<file path="src/rtl/if_fetch_stage.sv">
// ---------------------------------------------------------------------------
// if_fetch_stage
// Instruction-fetch stage plus the IF/ID pipeline register of a 5-stage core.
//
// Owns the fetch PC and a one-outstanding-request handshake with instruction
// memory. It accepts branch/jump redirects from EX and stall/flush controls
// from the hazard unit, and presents pc_D / instr_D / valid_D to decode.
//
// Parameters
//   RESET_PC   first fetch address after reset
//   NOP_INSTR  bubble encoding written into IF/ID on flush or empty cycles
//
// Ports
//   clk, rst_n          clock (rising edge), asynchronous active-low reset
//   PC_Write            0 = no new memory request is issued
//   IF_ID_Write         0 = IF/ID register holds its contents
//   flush_D             1 = IF/ID content is killed (becomes a NOP bubble)
//   redirect_valid/_pc  replace the fetch PC with a new target
//   imem_req/_addr      request valid / address (fetch PC)
//   imem_gnt            request accepted this cycle
//   imem_rvalid/_rdata  returned instruction word
//   pc_D, pc_plus4_D    PC of the IF/ID instruction and PC+4
//   instr_D, valid_D    IF/ID instruction word and its valid flag
//
// Optional feature (macro IF_FETCH_PERF_CNT_EN)
//   When defined, adds stall_cnt (edges with IF_ID_Write=0) and flush_cnt
//   (edges with flush_D=1), both 32-bit wrapping counters reset to 0.
// ---------------------------------------------------------------------------
module if_fetch_stage #(
    parameter logic [31:0] RESET_PC  = 32'h0000_0000,
    parameter logic [31:0] NOP_INSTR = 32'h0000_0013
) (
    input  logic        clk,
    input  logic        rst_n,
    input  logic        PC_Write,
    input  logic        IF_ID_Write,
    input  logic        flush_D,
    input  logic        redirect_valid,
    input  logic [31:0] redirect_pc,
    output logic        imem_req,
    output logic [31:0] imem_addr,
    input  logic        imem_gnt,
    input  logic        imem_rvalid,
    input  logic [31:0] imem_rdata,
    output logic [31:0] pc_D,
    output logic [31:0] pc_plus4_D,
    output logic [31:0] instr_D,
    output logic        valid_D
`ifdef IF_FETCH_PERF_CNT_EN
    ,
    output logic [31:0] stall_cnt,
    output logic [31:0] flush_cnt
`endif
);

    typedef enum logic [1:0] {
        S_REQ  = 2'd0,
        S_WAIT = 2'd1,
        S_HOLD = 2'd2
    } state_t;

    // Fetch-side state
    state_t      state_r, state_s;
    logic        started_r;
    logic [31:0] pc_f_r, pc_f_s;
    logic [31:0] fetch_pc_r, fetch_pc_s;
    logic        discard_r, discard_s;

    // One-entry hold buffer for data returned while decode is stalled
    logic        hold_valid_r, hold_valid_s;
    logic [31:0] hold_pc_r, hold_pc_s;
    logic [31:0] hold_instr_r, hold_instr_s;

    // IF/ID register
    logic        valid_d_r, valid_d_s;
    logic [31:0] pc_d_r, pc_d_s;
    logic [31:0] pc_plus4_d_r, pc_plus4_d_s;
    logic [31:0] instr_d_r, instr_d_s;

    // Handshake qualifiers
    logic        req_s;
    logic        accept_s;
    logic        rsp_s;
    logic        rsp_keep_s;

    // Request is suppressed until the first edge after reset so that a
    // request never appears while the block is still coming out of reset.
    assign req_s    = started_r && (state_r == S_REQ) && PC_Write && !redirect_valid;
    assign accept_s = req_s && imem_gnt;
    // Only a response in S_WAIT belongs to our outstanding request.
    assign rsp_s    = (state_r == S_WAIT) && imem_rvalid;
    // A response arriving together with a redirect or flush is wrong-path.
    assign rsp_keep_s = rsp_s && !discard_r && !redirect_valid && !flush_D;

    assign imem_req   = req_s;
    assign imem_addr  = pc_f_r;
    assign pc_D       = pc_d_r;
    assign pc_plus4_D = pc_plus4_d_r;
    assign instr_D    = instr_d_r;
    assign valid_D    = valid_d_r;

    // Next-state logic for the fetch FSM
    always_comb begin
        state_s = state_r;
        case (state_r)
            S_REQ: begin
                if (accept_s) begin
                    state_s = S_WAIT;
                end else begin
                    state_s = S_REQ;
                end
            end
            S_WAIT: begin
                if (rsp_s) begin
                    if (rsp_keep_s && !IF_ID_Write) begin
                        state_s = S_HOLD;
                    end else begin
                        state_s = S_REQ;
                    end
                end else begin
                    state_s = S_WAIT;
                end
            end
            S_HOLD: begin
                // Buffer drains into IF/ID, or is cleared by flush/redirect.
                if (flush_D || redirect_valid || IF_ID_Write) begin
                    state_s = S_REQ;
                end else begin
                    state_s = S_HOLD;
                end
            end
            default: begin
                state_s = S_REQ;
            end
        endcase
    end

    // Fetch PC, in-flight PC and discard flag updates
    always_comb begin
        pc_f_s     = pc_f_r;
        fetch_pc_s = fetch_pc_r;
        discard_s  = discard_r;

        // Redirect takes priority over the post-grant increment.
        if (redirect_valid) begin
            pc_f_s = redirect_pc;
        end else if (accept_s) begin
            pc_f_s = pc_f_r + 32'd4;
        end else begin
            pc_f_s = pc_f_r;
        end

        if (accept_s) begin
            fetch_pc_s = pc_f_r;
        end else begin
            fetch_pc_s = fetch_pc_r;
        end

        // A redirect with a request still in flight marks its response stale.
        // If the response arrives in the same cycle it is dropped directly,
        // so no flag is left behind to kill the next request's data.
        if (redirect_valid && (state_r == S_WAIT) && !imem_rvalid) begin
            discard_s = 1'b1;
        end else if (rsp_s) begin
            discard_s = 1'b0;
        end else begin
            discard_s = discard_r;
        end
    end

    // Hold buffer: captures returned data while IF/ID is stalled
    always_comb begin
        hold_valid_s = hold_valid_r;
        hold_pc_s    = hold_pc_r;
        hold_instr_s = hold_instr_r;
        if (flush_D || redirect_valid) begin
            hold_valid_s = 1'b0;
        end else if (hold_valid_r && IF_ID_Write) begin
            hold_valid_s = 1'b0;
        end else if (rsp_keep_s && !IF_ID_Write) begin
            // Only reachable from S_WAIT, where the buffer is always empty.
            hold_valid_s = 1'b1;
            hold_pc_s    = fetch_pc_r;
            hold_instr_s = imem_rdata;
        end else begin
            hold_valid_s = hold_valid_r;
        end
    end

    // IF/ID register: flush > stall > new data > bubble
    always_comb begin
        valid_d_s    = valid_d_r;
        pc_d_s       = pc_d_r;
        pc_plus4_d_s = pc_plus4_d_r;
        instr_d_s    = instr_d_r;
        if (flush_D) begin
            valid_d_s = 1'b0;
            instr_d_s = NOP_INSTR;
        end else if (!IF_ID_Write) begin
            valid_d_s = valid_d_r;
        end else if (hold_valid_r && !redirect_valid) begin
            valid_d_s    = 1'b1;
            pc_d_s       = hold_pc_r;
            pc_plus4_d_s = hold_pc_r + 32'd4;
            instr_d_s    = hold_instr_r;
        end else if (rsp_keep_s) begin
            valid_d_s    = 1'b1;
            pc_d_s       = fetch_pc_r;
            pc_plus4_d_s = fetch_pc_r + 32'd4;
            instr_d_s    = imem_rdata;
        end else begin
            valid_d_s = 1'b0;
            instr_d_s = NOP_INSTR;
        end
    end

    // State and data registers
    always_ff @(posedge clk or negedge rst_n) begin
        if (!rst_n) begin
            state_r      <= S_REQ;
            started_r    <= 1'b0;
            pc_f_r       <= RESET_PC;
            fetch_pc_r   <= 32'h0000_0000;
            discard_r    <= 1'b0;
            hold_valid_r <= 1'b0;
            hold_pc_r    <= 32'h0000_0000;
            hold_instr_r <= 32'h0000_0000;
            valid_d_r    <= 1'b0;
            pc_d_r       <= 32'h0000_0000;
            pc_plus4_d_r <= 32'h0000_0004;
            instr_d_r    <= NOP_INSTR;
        end else begin
            state_r      <= state_s;
            started_r    <= 1'b1;
            pc_f_r       <= pc_f_s;
            fetch_pc_r   <= fetch_pc_s;
            discard_r    <= discard_s;
            hold_valid_r <= hold_valid_s;
            hold_pc_r    <= hold_pc_s;
            hold_instr_r <= hold_instr_s;
            valid_d_r    <= valid_d_s;
            pc_d_r       <= pc_d_s;
            pc_plus4_d_r <= pc_plus4_d_s;
            instr_d_r    <= instr_d_s;
        end
    end

`ifdef IF_FETCH_PERF_CNT_EN
    logic [31:0] stall_cnt_r;
    logic [31:0] flush_cnt_r;

    // Stall and flush event counters (free-running, wrapping)
    always_ff @(posedge clk or negedge rst_n) begin
        if (!rst_n) begin
            stall_cnt_r <= 32'h0000_0000;
            flush_cnt_r <= 32'h0000_0000;
        end else begin
            if (!IF_ID_Write) begin
                stall_cnt_r <= stall_cnt_r + 32'd1;
            end else begin
                stall_cnt_r <= stall_cnt_r;
            end
            if (flush_D) begin
                flush_cnt_r <= flush_cnt_r + 32'd1;
            end else begin
                flush_cnt_r <= flush_cnt_r;
            end
        end
    end

    assign stall_cnt = stall_cnt_r;
    assign flush_cnt = flush_cnt_r;
`endif

endmodule
</file>
<file path="config.mk">
export PLATFORM = ihp-sg13g2
export DESIGN_NAME = if_fetch_stage
export DESIGN_NICKNAME = d
export VERILOG_FILES = /design/src/rtl/if_fetch_stage.sv
export SDC_FILE = /design/constraint.sdc
export NUM_CORES = 1
export LEC_CHECK = 0
export BUFFER_PORTS_ARGS = -buffer_cell sg13g2_buf_2
export CAP_MARGIN = 30
export CORE_MARGIN = 20
export CORE_UTILIZATION = 40
export CTS_CLUSTER_SIZE = 8
export DETAILED_ROUTE_END_ITERATION = 6
export SLEW_MARGIN = 20
export SYNTH_ARGS = -nofsm -noshare
export SYNTH_HDL_FRONTEND = slang
export SYNTH_SLANG_ARGS = --single-unit
</file>
<file path="constraint.sdc">
create_clock -name clk -period 1.4 [get_ports clk]
set_clock_uncertainty 0.05 [all_clocks]
set_input_delay 0.28 -clock clk [delete_from_list [all_inputs] [get_ports clk]]
set_output_delay 0.28 -clock clk [all_outputs]
set_load 0.05 [all_outputs]
</file>
Yosys cells after proc, flatten, opt, wreduce, memory -nomap -nowiden
Index checks and enable logic that the tools add are counted.
Operators by class
  add/sub/neg operators: 3
  eq/ne operators: 2
  mux-type cells: 24
  bitwise logic cells: 3
  reduce and logical (&&, ||, !) cells: 28
Operators by type and width (count)
  $mux W32: 10
  $add A32 B3 Y32 const B: 3
  $logic_and A1 B1 Y1: 13
  $mux W1: 10
  $reduce_bool A2 Y1: 4
  $mux W2: 3
  $pmux W2 S3: 1
  $reduce_and A3 Y1: 2
  $logic_not A1 Y1: 5
  $not A1 Y1: 3
  $reduce_bool A3 Y1: 1
  $eq A2 B1 Y1 const B: 1
  $eq A2 B2 Y1 const B: 1
  $logic_not A2 Y1: 1
  $logic_or A1 B1 Y1: 2
Word-level totals
  bits in registers: 230
  input bits: 72
  output and inout bits: 130
  logic and storage cells: 72

Depth between registers and ports, before layout
Gate-level depths: netlist of run 1.
  depth after elaboration: 9
  depth in mapped cells: 11
  gate-level depth less buffers: 6

Least setup slack after synthesis of run 1
No wires, ideal clock.
  path kind: input to register
  start point: input PC_Write
  end point: register pc_f_r[9] (netlist: imem_addr[9])
  library setup time: 0.121 ns
  arrival time: 1.534 ns
  required time: 1.229 ns
  slack: -0.304 ns
  cell stages on the path: 7
  buffers on the path: 2
  cells stage by stage: nand3b_1 nor3_1 and2_1 buf_2 buf_2 nand4_1 nand3_1
Between the ends
  longest elaborated chain between the ends: 4
RTL lines
  start: declaration: RTL line 35  | input logic PC_Write,
  $logic_and A1 B1 Y1 (2 in series): RTL line 88  | assign req_s = started_r && (state_r == S_REQ) && PC_Write && !redirect_valid;
  named net imem_req: RTL line 40  | output logic imem_req,
  $logic_and A1 B1 Y1: RTL line 89  | assign accept_s = req_s && imem_gnt;
  $reduce_bool A2 Y1 (no source line)
  end signal: assignment: RTL line 235  | pc_f_r <= pc_f_s;
  end: declaration: RTL line 65  | logic [31:0] pc_f_r, pc_f_s;
The timed path passes the listed nets, and every way through them passes these cells.
A chain may end at the register's enable or synchronous reset.

Final worst setup path of run 1
  start point: register hold_valid_r
  end point: register pc_plus4_d_r[31] (netlist: pc_plus4_D[31])
Between the ends
  longest elaborated chain between the ends: 3
  elaborated cells between the ends (all ways): 4
  those cells by class: mux (1); reduce/logical (3)
RTL lines
  start: declaration: RTL line 70  | logic hold_valid_r, hold_valid_s;
  start signal: assignment: RTL line 238  | hold_valid_r <= hold_valid_s;
  $logic_and A1 B1 Y1 *: RTL line 201  | end else if (hold_valid_r && !redirect_valid) begin
  $reduce_bool A2 Y1 (no source line)
  $reduce_and A3 Y1 (no source line)
  end signal: assignment: RTL line 243  | pc_plus4_d_r <= pc_plus4_d_s;
  end: declaration: RTL line 77  | logic [31:0] pc_plus4_d_r, pc_plus4_d_s;
Mark *: on every way between the ends. The rest lies on a longest branch, timed or not.

==> summary.txt, run 1 <==
Synth
  – Post-synthesis share of cell area spent on xor and xnor gates: 0.0211
  – Average cell area after synthesis: 19.7 µm²
  – Post-synthesis mux area share: 0.140
  – Sequential fraction of the synthesis area: 0.559
  – Top FF cell, synth: dfrbpq_1
  – Simple-gate share of the synthesized area: 0.137
  – Synth top area share: 0.559
  – Most repeated cell in the gate-level netlist after synthesis: dfrbpq_1
  – Most area-consuming cells after synthesis: dfrbpq_1, mux2_1, o21ai_1
  – Post-synthesis sequential element count: 228
  – Synthesized area: 0.0200 mm²
  – Nets in the synthesized netlist: 1,085
  – Yosys warnings: 1
  – Number of instances in the synthesized netlist: 1,013
  – Synth cell types: 37
  – Compound-cell area share of the yosys netlist: 0.0891
  – Dominant combinational cell family by area after synthesis: multiplexers
  – Commonest cells post-synth: dfrbpq_1, mux2_1, nand2_1
  – Library cell occupying the most area in the post-synthesis netlist: dfrbpq_1

Place
  – Final estimated routing congestion in global placement: 0.523
  – Port-buffer cells: 201
  – Estimated wirelength of the detail-placed design: 34,000 µm
  – Cell area after placement: 0.0238 mm²
  – Placed Instances: 1,384

Floorplan
  – Die ar.: 0.0695 mm²
  – Number of core rows: 58
  – Tap cells: 0
  – DIE HEIGHT: 264 µm
  – Initial standard-cell utilization of the core: 0.408
  – Ports: 202
  – Die span in x: 264 µm
  – Total core area: 0.0489 mm²

Critical path
  – Critical Path Start Type: flip-flop
  – Worst path cell trace: nand2b_1 > buf_8 > buf_2 > mux2_1 > buf_1 > nand3_1 > buf_1 > nor4_2 > or2_1 > nand4_1
  – Worst setup path class: flip-flop to flip-flop
  – Data arrival time at the worst-slack endpoint: 1.59 ns
  – Required time of the critical path: 1.51 ns
  – Largest delay share family, worst path: simple AND/OR/NAND/NOR gates
  – Critical-path maximum fanout: 7
  – Cell type of the slowest stage on the worst timing path: dfrbpq_2
  – Buffer and inverter count on the worst path: 4
  – Most Frequent Cell on Critical Path: buf_1
  – Critical Path End Type: flip-flop
  – Crit path largest cell delay: 0.19 ns

Drt
  – Mean routed wirelength per cell: 29.5 µm
  – DRT Wirelength: 42,900 µm
  – Metal2 wire length: 21,000 µm
  – Metal3 wire length: 21,200 µm
  – Detailed-routed wire length on Metal4: 723 µm
  – Number of design-rule violations left by the first detailed-router iteration: 404
  – Via/cell ratio: 5.96
  – Final routed DRC violation total: 0
  – First-pass DRT Iterations: 4
  – Post-DRT Antenna Nets: 0
  – Via total after detailed routing: 8,660

Clock network
  – Source-to-sink clock delay at the later pin of the worst-skew pair: 0.29 ns
  – Number of hold buffers added after cts: 0
  – Clock transition at the registers of the reported paths: 0.03 ns
  – Root buffer cell: buf_8
  – H-tree depth reported by CTS: 3
  – TritonCTS buffer count: 38
  – Maximum count of clock buffers along a single path: 3
  – CTS tree: built
  – Clk sinks: 228

STA
  – Worst slew margin relative to its limit: 0.906
  – Number of max-fanout violations in the final report: 0
  – Final number of max-transition violations: 0
  – Max Clock Freq: 676 MHz
  – Minimum clock period: 1.48 ns
  – Unrepaired setup endpoints after global routing: true
  – Final worst-path cycle share: 1.06
  – Hold violation count in the final report: 0
  – Worst setup slack after layout: -0.0803 ns
  – Slew at the pin closest to its max-slew limit: 0.236 ns
  – Setup violations, final: 17

Global routing
  – Global-route track usage on Metal4: 0.00150
  – Metal3 Resource Use GR: 0.144
  – Maximum number of pins on one net before global-route repair: 9
  – Total global routing overflow: 0
  – Antenna violations before repair: 0
  – GRT busiest layer: Metal2
  – First-pass GRT wire length: 64,700 µm
  – Global-route usage over all layers: 0.0800
  – Vias in the first global route: 9,390
  – GR Util Metal2: 0.177

Layout
  – Final cell count without fillers: 1,453
  – Number of inserted diodes: 0
  – Synth-to-layout area growth: 29.3%
  – Fraction of layout instances using a drive strength above 1: 0.288
  – Share of the core filled with cells in the final layout: 0.528
  – Final std cell area, no fill: 0.0258 mm²
  – Net count reported at finish: 1,523

Flow run
  – Count of maximum capacitance violations: 0

Status
  – Run status: finished, violations left
  – Violations in the final reports: negative setup slack

Power
  – VDD IR max: 12.3 mV
  – Leakage dissipation: 1.64 µW
  – Pwr dens: 693 mW/mm²

Worst hold path
  – Path type of the worst min-delay path: primary input to flip-flop
## final cells by class
cell class                 count  area, µm²
sequential                   228      11200
inverter                      35        191
clock inverter                 1       10.9
tie                            1       7.26
multi-input combinational    664       7840
fill                        2663      23100
timing repair buffer         483       4930
clock buffer                  41       1660
## worst register-to-register path: stages, from the launching register on
cell      delay, ns
dfrbpq_2       0.19
nand2b_1       0.09
buf_8          0.11
buf_2          0.08
mux2_1         0.14
buf_1          0.08
nand3_1        0.14
buf_1          0.11
nor4_2         0.16
or2_1          0.11
nand4_1        0.08
## placed cells by master (no fill, tap or decap), drive strengths merged
cell	count
buf	524
dfrbpq	228
mux2	154
nand2	125
o21ai	109
a22oi	46
inv	36
and2	34
nand3	24
xnor2	22
a21oi	22
nor2	21
nand4	18
nor3	15
nor4	13
nand2b	11
nand3b	7
xor2	7
and4	7
or2	6
nor2b	6
a21o	5
and3	5
or3	3
or4	2
a221oi	2
tiehi	1
## report_power, final
part | total, µW | switching [µW] | internal (µW)
Clock | 5750 | 1950 | 3790
Combinational | 2180 | 1300 | 874
Sequential | 9980 | 291 | 9690
Total | 17900 | 3550 | 14400
## routing by layer
layer | share of wire | vias to the layer above
Metal3 | 0.49 | 104
Metal4 | 0.017 | 0
Metal5 | 0 | -
Metal2 | 0.49 | 3961
Metal1 | - | 4595
## state kept, by name, indices dropped and copies added, names as in the netlist, 2 cells and up
register and cells:
instr_D 32, pc_plus4_D 30, fetch_pc_r 32, pc_D 32, hold_instr_r 32, state_r 2
imem_addr 32, hold_pc_r 32
## worst paths after layout
check	cells past startpoint	to	start	slack (ns)
worst min register to register	2	instr_D[3]	instr_D[3]	0.23
worst max register to register	10	pc_plus4_D[31]	hold_valid_r	-0.08
worst min-delay path	2	discard_r	imem_rvalid	0.10
worst max-delay path	10	pc_plus4_D[31]	hold_valid_r	-0.08
max in group asynchronous	4	pc_plus4_D[25]	rst_n	0.56
min in group asynchronous	1	hold_pc_r[15]	rst_n	0.27
## per-stage QoR
stage               hold slack, ns  setup TNS (ns)  total power (µW)  setup slack, ns
floorplan                    0.212           -2.30             11300           -0.142
global placement             0.222          -13.16             12200           -0.279
detailed placement           0.225          -11.91             12200           -0.266
CTS                         0.0797          -0.646             18000          -0.0575
global route                0.0680           -3.00             18500           -0.170
finish                       0.105          -0.641             17900          -0.0803
## logic make-up (layout without fill, tap and decap cells)
group                     count (synthesis)  in the layout
and+or+nand+nor                         297            297
DFF                                     228            228
muxes                                   154            154
buffers and inverters                   120            560
xor gates and xnor gates                 29             29
other                                     1              1
AOI/OAI and AO/OA                       184            184
## what timing repair did
action,CTS,global route
resized for setup,13,24
pin swaps,24,36
setup buffers,8,19
setup endpoints to repair,29,57
No activity file was read; power rests on OpenSTA's default activity.
==> inputs of run 2 (changes only) <==
Settings changed: MAX_ROUTING_LAYER from default to Metal4.
==> run 2 against run 1 <==
The flow still finishes with violations (negative setup slack). Cell count stayed put. Critical path depth stayed put. Non-clock buffer count stayed put. Sequential cell count stayed put. Via count is 0.37% higher. Routed wire length hardly changed. Setup slack worse by 0.00077 ns. First-iteration DRC count is 8.2% lower. Utilization stayed put. Combinational power hardly changed. Die area stayed put. Clock-buffer cell count stayed put.
==> summary.txt, run 2 (same netlist as run 1, synthesis figures left out) <==
Floorplan
  – Initial standard-cell utilization of the core: 0.408 (unchanged)
  – Tap cells: 0 (unchanged)
  – DIE HEIGHT: 264 µm (unchanged)
  – Die span in x: 264 µm (unchanged)
  – Ports: 202 (unchanged)
  – Number of core rows: 58 (unchanged)
  – Die ar.: 0.0695 mm² (unchanged)
  – Total core area: 0.0489 mm² (unchanged)

Layout
  – Final cell count without fillers: 1,453 (unchanged)
  – Net count reported at finish: 1,523 (unchanged)
  – Count of filler cells inserted in the layout: 2,663 (unchanged)
  – Final std cell area, no fill: 0.0258 mm² (unchanged)
  – Most frequent cells in the layout: buf_2, dfrbpq_1, buf_1, mux2_1, nand2_1
  – Area of the multi-input gates: 0.00784 mm² (unchanged)
  – Most common cell after layout, fill and taps aside: buf_2
  – Fraction of layout instances using a drive strength above 1: 0.288 (unchanged)
  – Share of the core filled with cells in the final layout: 0.528 (unchanged)
  – Synth-to-layout area growth: 29.3% (unchanged)
  – Number of inserted diodes: 0 (unchanged)
  – Area taken by flip-flops and latches: 0.0112 mm² (unchanged)

Place
  – Final estimated routing congestion in global placement: 0.648 (+24%)
  – Port-buffer cells: 201 (unchanged)
  – Post-placement worst setup slack: -0.266 ns (unchanged)
  – Cell area after placement: 0.0238 mm² (unchanged)
  – Estimated wirelength of the detail-placed design: 34,000 µm (unchanged)
  – Placed Instances: 1,384 (unchanged)

Critical path
  – Critical Path End Type: flip-flop
  – Cell type of the slowest stage on the worst timing path: dfrbpq_2
  – Worst setup path class: flip-flop to flip-flop
  – Worst path cell trace: nand2b_1 > buf_8 > buf_2 > mux2_1 > buf_1 > nand3_1 > buf_1 > nor4_2 > or2_1 > nand4_1
  – Data arrival time at the worst-slack endpoint: 1.60 ns (about the same)
  – Most Frequent Cell on Critical Path: buf_1
  – Worst R2R Path Depth: 10 (unchanged)
  – Required time of the critical path: 1.51 ns (about the same)
  – Crit path largest cell delay: 0.19 ns (about the same)
  – Critical Path Start Type: flip-flop
  – Critical-path maximum fanout: 7 (unchanged)

Drt
  – Final routed DRC violation total: 0 (unchanged)
  – Via total after detailed routing: 8,692 (+0.37%)
  – Number of design-rule violations left by the first detailed-router iteration: 371 (-8.2%)
  – Mean routed wirelength per cell: 29.6 µm (about the same)
  – DRT Wirelength: 43,000 µm (about the same)
  – First-pass DRT Iterations: 4 (unchanged)
  – Via/cell ratio: 5.98 (+0.37%)
  – Post-DRT Antenna Nets: 0 (unchanged)

Global routing
  – Total global routing overflow: 0 (unchanged)
  – Vias in the first global route: 9,449 (+0.63%)
  – Global-route track usage on Metal4: 0.000752 (-0.000752)
  – Metal3 Resource Use GR: 0.145 (+0.000245)
  – GR Util Metal2: 0.178 (+0.000626)
  – Maximum number of pins on one net before global-route repair: 9 (unchanged)
  – GRT busiest layer: Metal2
  – First-pass GRT wire length: 64,900 µm (+0.24%)
  – Global-route usage over all layers: 0.111 (+0.0308)
  – Antenna violations before repair: 0 (unchanged)

Power
  – Leakage dissipation: 1.64 µW (about the same)
  – VDD IR max: 12.2 mV (about the same)
  – Pwr dens: 693 mW/mm² (about the same)

Clock network
  – Clk sinks: 228 (unchanged)
  – H-tree depth reported by CTS: 3 (unchanged)
  – TritonCTS buffer count: 38 (unchanged)
  – Root buffer cell: buf_8
  – Clock transition at the registers of the reported paths: 0.03 ns (about the same)
  – Maximum count of clock buffers along a single path: 3 (unchanged)
  – Source-to-sink clock delay at the later pin of the worst-skew pair: 0.29 ns (about the same)
  – Number of hold buffers added after cts: 0 (unchanged)
  – CTS tree: built

STA
  – Sum of negative setup slack: -0.758 ns (-0.117 ns)
  – Minimum clock period: 1.48 ns (+0.000767 ns)
  – Max Clock Freq: 675 MHz (about the same)
  – Worst slew margin relative to its limit: 0.903 (-0.00245)
  – Slew at the pin closest to its max-slew limit: 0.242 ns (+0.00615 ns)
  – Unrepaired setup endpoints after global routing: true
  – Setup violations, final: 18 (+1)
  – Number of max-fanout violations in the final report: 0 (unchanged)
  – Final worst-path cycle share: 1.06 (about the same)
  – Worst setup slack after layout: -0.0810 ns (-0.000767 ns)
  – Hold violation count in the final report: 0 (unchanged)
  – Final number of max-transition violations: 0 (unchanged)

Worst hold path
  – Path type of the worst min-delay path: primary input to flip-flop
  – WHS Path Cells: 2 (unchanged)

Status
  – Violations in the final reports: negative setup slack
  – Run status: finished, violations left

Flow run
  – Count of maximum capacitance violations: 0 (unchanged)
[run 2: path summary, 6_finish.rpt]
check                               from        endpoint  slack (ns)
min reg2reg                pc_plus4_D[7]   pc_plus4_D[7]        0.23
min in group asynchronous          rst_n   hold_pc_r[15]        0.27
min                          imem_rvalid       discard_r        0.10
max                         hold_valid_r  pc_plus4_D[31]       -0.08
max reg2reg                 hold_valid_r  pc_plus4_D[31]       -0.08
max in group asynchronous          rst_n  pc_plus4_D[25]        0.55
[run 2: layer usage]
layer / wire (µm) / vias to the layer above
Metal5: 0 / -
Metal4: 504 / 0
Metal3: 21200 / 79
Metal2: 21200 / 4017
Metal1: - / 4596
[run 2: power by group]
group / switching (µW) / internal, µW
Sequential: 292 / 9690
Clock: 1940 / 3790
Combinational: 1310 / 874
Total: 3540 / 14400
[run 2: final cells by class]
cell class | count | area share
Multi-Input combinational cell | 664 | 0.303
Sequential cell | 228 | 0.434
Tie cell | 1 | 0.000281
Timing Repair Buffer | 483 | 0.191
Clock buffer | 41 | 0.0644
Clock inverter | 1 | 0.000421
Inverter | 35 | 0.00737
[run 2: timing repair]
item	4_1_cts	5_1_grt
setup buffers	8	19
resized for setup	13	24
pin swaps	24	35
setup endpoints to repair	29	57
[run 2: worst max-delay path: cells and delay by family, from the launching register on]
kind                   cells  cell delay, ns
multiplexers               1            0.14
AND/OR/NAND/NOR            5            0.59
flip-flops                 1            0.19
buffers and inverters      4            0.38
[run 2: stage by stage]
step | power, µW | hold slack [ns]
after floorplan | 11300 | 0.212
after global placement | 12200 | 0.222
after detailed placement | 12200 | 0.225
after CTS | 18000 | 0.0797
after global routing | 18500 | 0.0687
final | 17900 | 0.105
==> inputs of run 3 (changes only) <==
Settings changed: CORE_ASPECT_RATIO from default to 1.25, CORE_MARGIN 20 to 18.
==> run 3 against run 2 <==
The run still ends with negative setup slack unresolved. Clock-buffer cell count is the same. Setup slack better by 0.072 ns. Power is 0.32% lower. Non-clock buffer count up 6. Register-to-register slack gained 0.07 ns. Cell count up 0.41%. Utilization decreased by 0.36 points. Hold slack got worse by 0.0032 ns. Design area is 0.42% lower. Via count fell by 0.38%. Critical path depth down 1.
==> summary.txt, run 3 (same netlist as run 1, synthesis figures left out) <==
Global routing
  – Global-route usage over all layers: 0.112 (+0.000674)
  – Total global routing overflow: 0 (unchanged)
  – First-pass GRT wire length: 64,000 µm (-1.3%)
  – Vias in the first global route: 9,485 (+0.38%)
  – Antenna violations before repair: 0 (unchanged)
  – Maximum number of pins on one net before global-route repair: 9 (unchanged)

Status
  – Violations in the final reports: negative setup slack
  – Run status: finished, violations left

Critical path
  – Required time of the critical path: 1.52 ns (about the same)
  – Worst setup path class: flip-flop to flip-flop
  – Data arrival time at the worst-slack endpoint: 1.53 ns (-0.07 ns)
  – Critical Path End Type: flip-flop
  – Critical Path Start Type: flip-flop
  – Critical-path maximum fanout: 8 (+1)

Worst hold path
  – Path type of the worst min-delay path: primary input to flip-flop

STA
  – Final worst-path cycle share: 1.01 (-0.0511)
  – Worst setup slack after layout: -0.00943 ns (+0.0716 ns)
  – Setup violations, final: 1 (-17)
  – Number of max-fanout violations in the final report: 0 (unchanged)
  – Max Clock Freq: 710 MHz (+5.1%)
  – Final number of max-transition violations: 0 (unchanged)
  – Slew at the pin closest to its max-slew limit: 0.252 ns (+0.00962 ns)
  – Minimum clock period: 1.41 ns (-0.0716 ns)
  – Worst slew margin relative to its limit: 0.900 (-0.00384)
  – Hold violation count in the final report: 0 (unchanged)
  – Unrepaired setup endpoints after global routing: true
  – Sum of negative setup slack: -0.00943 ns (+0.748 ns)

Layout
  – Most common cell after layout, fill and taps aside: buf_2
  – Fraction of layout instances using a drive strength above 1: 0.278 (-0.0101)
  – Share of the core filled with cells in the final layout: 0.524 (-0.00359)
  – Count of filler cells inserted in the layout: 2,756 (+3.5%)
  – Synth-to-layout area growth: 28.7%
  – Number of inserted diodes: 0 (unchanged)
  – Most frequent cells in the layout: buf_2, dfrbpq_1, buf_1, mux2_1, nand2_1
  – Net count reported at finish: 1,529 (+0.39%)

Drt
  – Post-DRT Antenna Nets: 0 (unchanged)
  – Final routed DRC violation total: 0 (unchanged)
  – DRT Wirelength: 41,800 µm (-2.7%)
  – Via/cell ratio: 5.93 (-0.79%)
  – Via total after detailed routing: 8,659 (-0.38%)
  – Mean routed wirelength per cell: 28.6 µm (-3.1%)
  – First-pass DRT Iterations: 4 (unchanged)
  – Number of design-rule violations left by the first detailed-router iteration: 384 (+3.5%)

Power
  – Leakage dissipation: 1.63 µW (-0.31%)
  – VDD IR max: 22.6 mV (+85%)
  – Pwr dens: 694 mW/mm² (+0.11%)
  – Pwr Total: 17,800 µW (-0.32%)

Floorplan
  – Total core area: 0.0491 mm² (+0.26%)
  – Die span in x: 236 µm (-10%)
  – Die ar.: 0.0675 mm² (-2.9%)
  – Number of core rows: 65 (+12%)
  – Ports: 202 (unchanged)
  – DIE HEIGHT: 286 µm (+8.5%)
  – Tap cells: 0 (unchanged)
  – Initial standard-cell utilization of the core: 0.407 (-0.00106)

Clock network
  – Root buffer cell: buf_8
  – H-tree depth reported by CTS: 3 (unchanged)
  – Maximum count of clock buffers along a single path: 3 (unchanged)
  – Clk sinks: 228 (unchanged)
  – Clock transition at the registers of the reported paths: 0.02 ns (about the same)
  – Number of hold buffers added after cts: 0 (unchanged)
  – Source-to-sink clock delay at the later pin of the worst-skew pair: 0.29 ns (about the same)
  – CTS tree: built
  – TritonCTS buffer count: 38 (unchanged)

Flow run
  – Count of maximum capacitance violations: 0 (unchanged)

Place
  – Port-buffer cells: 201 (unchanged)
  – Final estimated routing congestion in global placement: 0.619 (-4.5%)
  – Estimated wirelength of the detail-placed design: 33,600 µm (-1.2%)
-- run 3: cell count changes in the layout (fill, tap and decap cells not counted), moves of 2 or more --
cell,before,now
buf_1,166,182
buf_16,37,33
buf_8,43,48
nor2_1,18,16
buf_4,32,22
nor2_2,3,5
-- run 3: stage by stage --
step | instances | cell area (µm²) | hold slack [ns] | worst slack (ns)
final | 1459 | 25700 | 0.101 | -0.00943
after global routing | 1459 | 25700 | 0.0737 | -0.127
after detailed placement | 1402 | 23800 | 0.225 | -0.290
after CTS | 1448 | 25600 | 0.0742 | -0.0736
after global placement | 1402 | 23800 | 0.221 | -0.286
after floorplan | 1013 | 20200 | 0.212 | -0.142
-- run 3: critical path: stages (launching register included) --
cell,delay [ns]
dfrbpq_2,0.19
nand2b_2,0.08
buf_8,0.11
mux2_1,0.14
nand4_1,0.15
buf_4,0.15
buf_1,0.09
nor4_2,0.16
xnor2_1,0.12
o21ai_1,0.06
-- run 3: report_power, final --
part | switching [µW] | total (µW) | internal (µW)
registers | 257 | 9950 | 9690
logic | 1320 | 2190 | 870
clock network | 1920 | 5710 | 3790
-- run 3: timing repair --
action | CTS | global route
resized for setup | 13 | 20
pin swaps | 22 | 27
setup buffers | 4 | 11
endpoints found under the setup margin | 24 | 71
-- run 3: final timing paths --
kind	from	endpoint	slack, ns	depth (start not counted)
max in group asynchronous	rst_n	instr_D[1]	0.60	4
hold reg to reg	pc_D[20]	pc_D[20]	0.23	2
setup reg to reg	hold_valid_r	pc_plus4_D[30]	-0.009	9
hold / removal	IF_ID_Write	hold_valid_r	0.10	2
min in group asynchronous	rst_n	imem_addr[13]	0.22	2
setup / recovery	hold_valid_r	pc_plus4_D[30]	-0.009	9
-- run 3: cell type report --
| type | instances | area (µm²) | area share |
|---|---|---|---|
| Sequential cell | 228 | 11200 | 0.435 |
| Timing Repair Buffer | 489 | 4830 | 0.188 |
| Clock buffer | 41 | 1660 | 0.0647 |
| Clock inverter | 1 | 10.9 | 0.000423 |
| Multi-Input combinational cell | 664 | 7830 | 0.304 |
| Tie cell | 1 | 7.26 | 0.000282 |
| Inverter | 35 | 191 | 0.00740 |
-- run 3: per-layer routing --
metal   up-vias  global-route usage  wire, µm
Metal1     4618                   -         -
Metal2     3937               0.187     20700
Metal3      104               0.140     20300
Metal4        0                   0       761
Metal5        -                   -         0
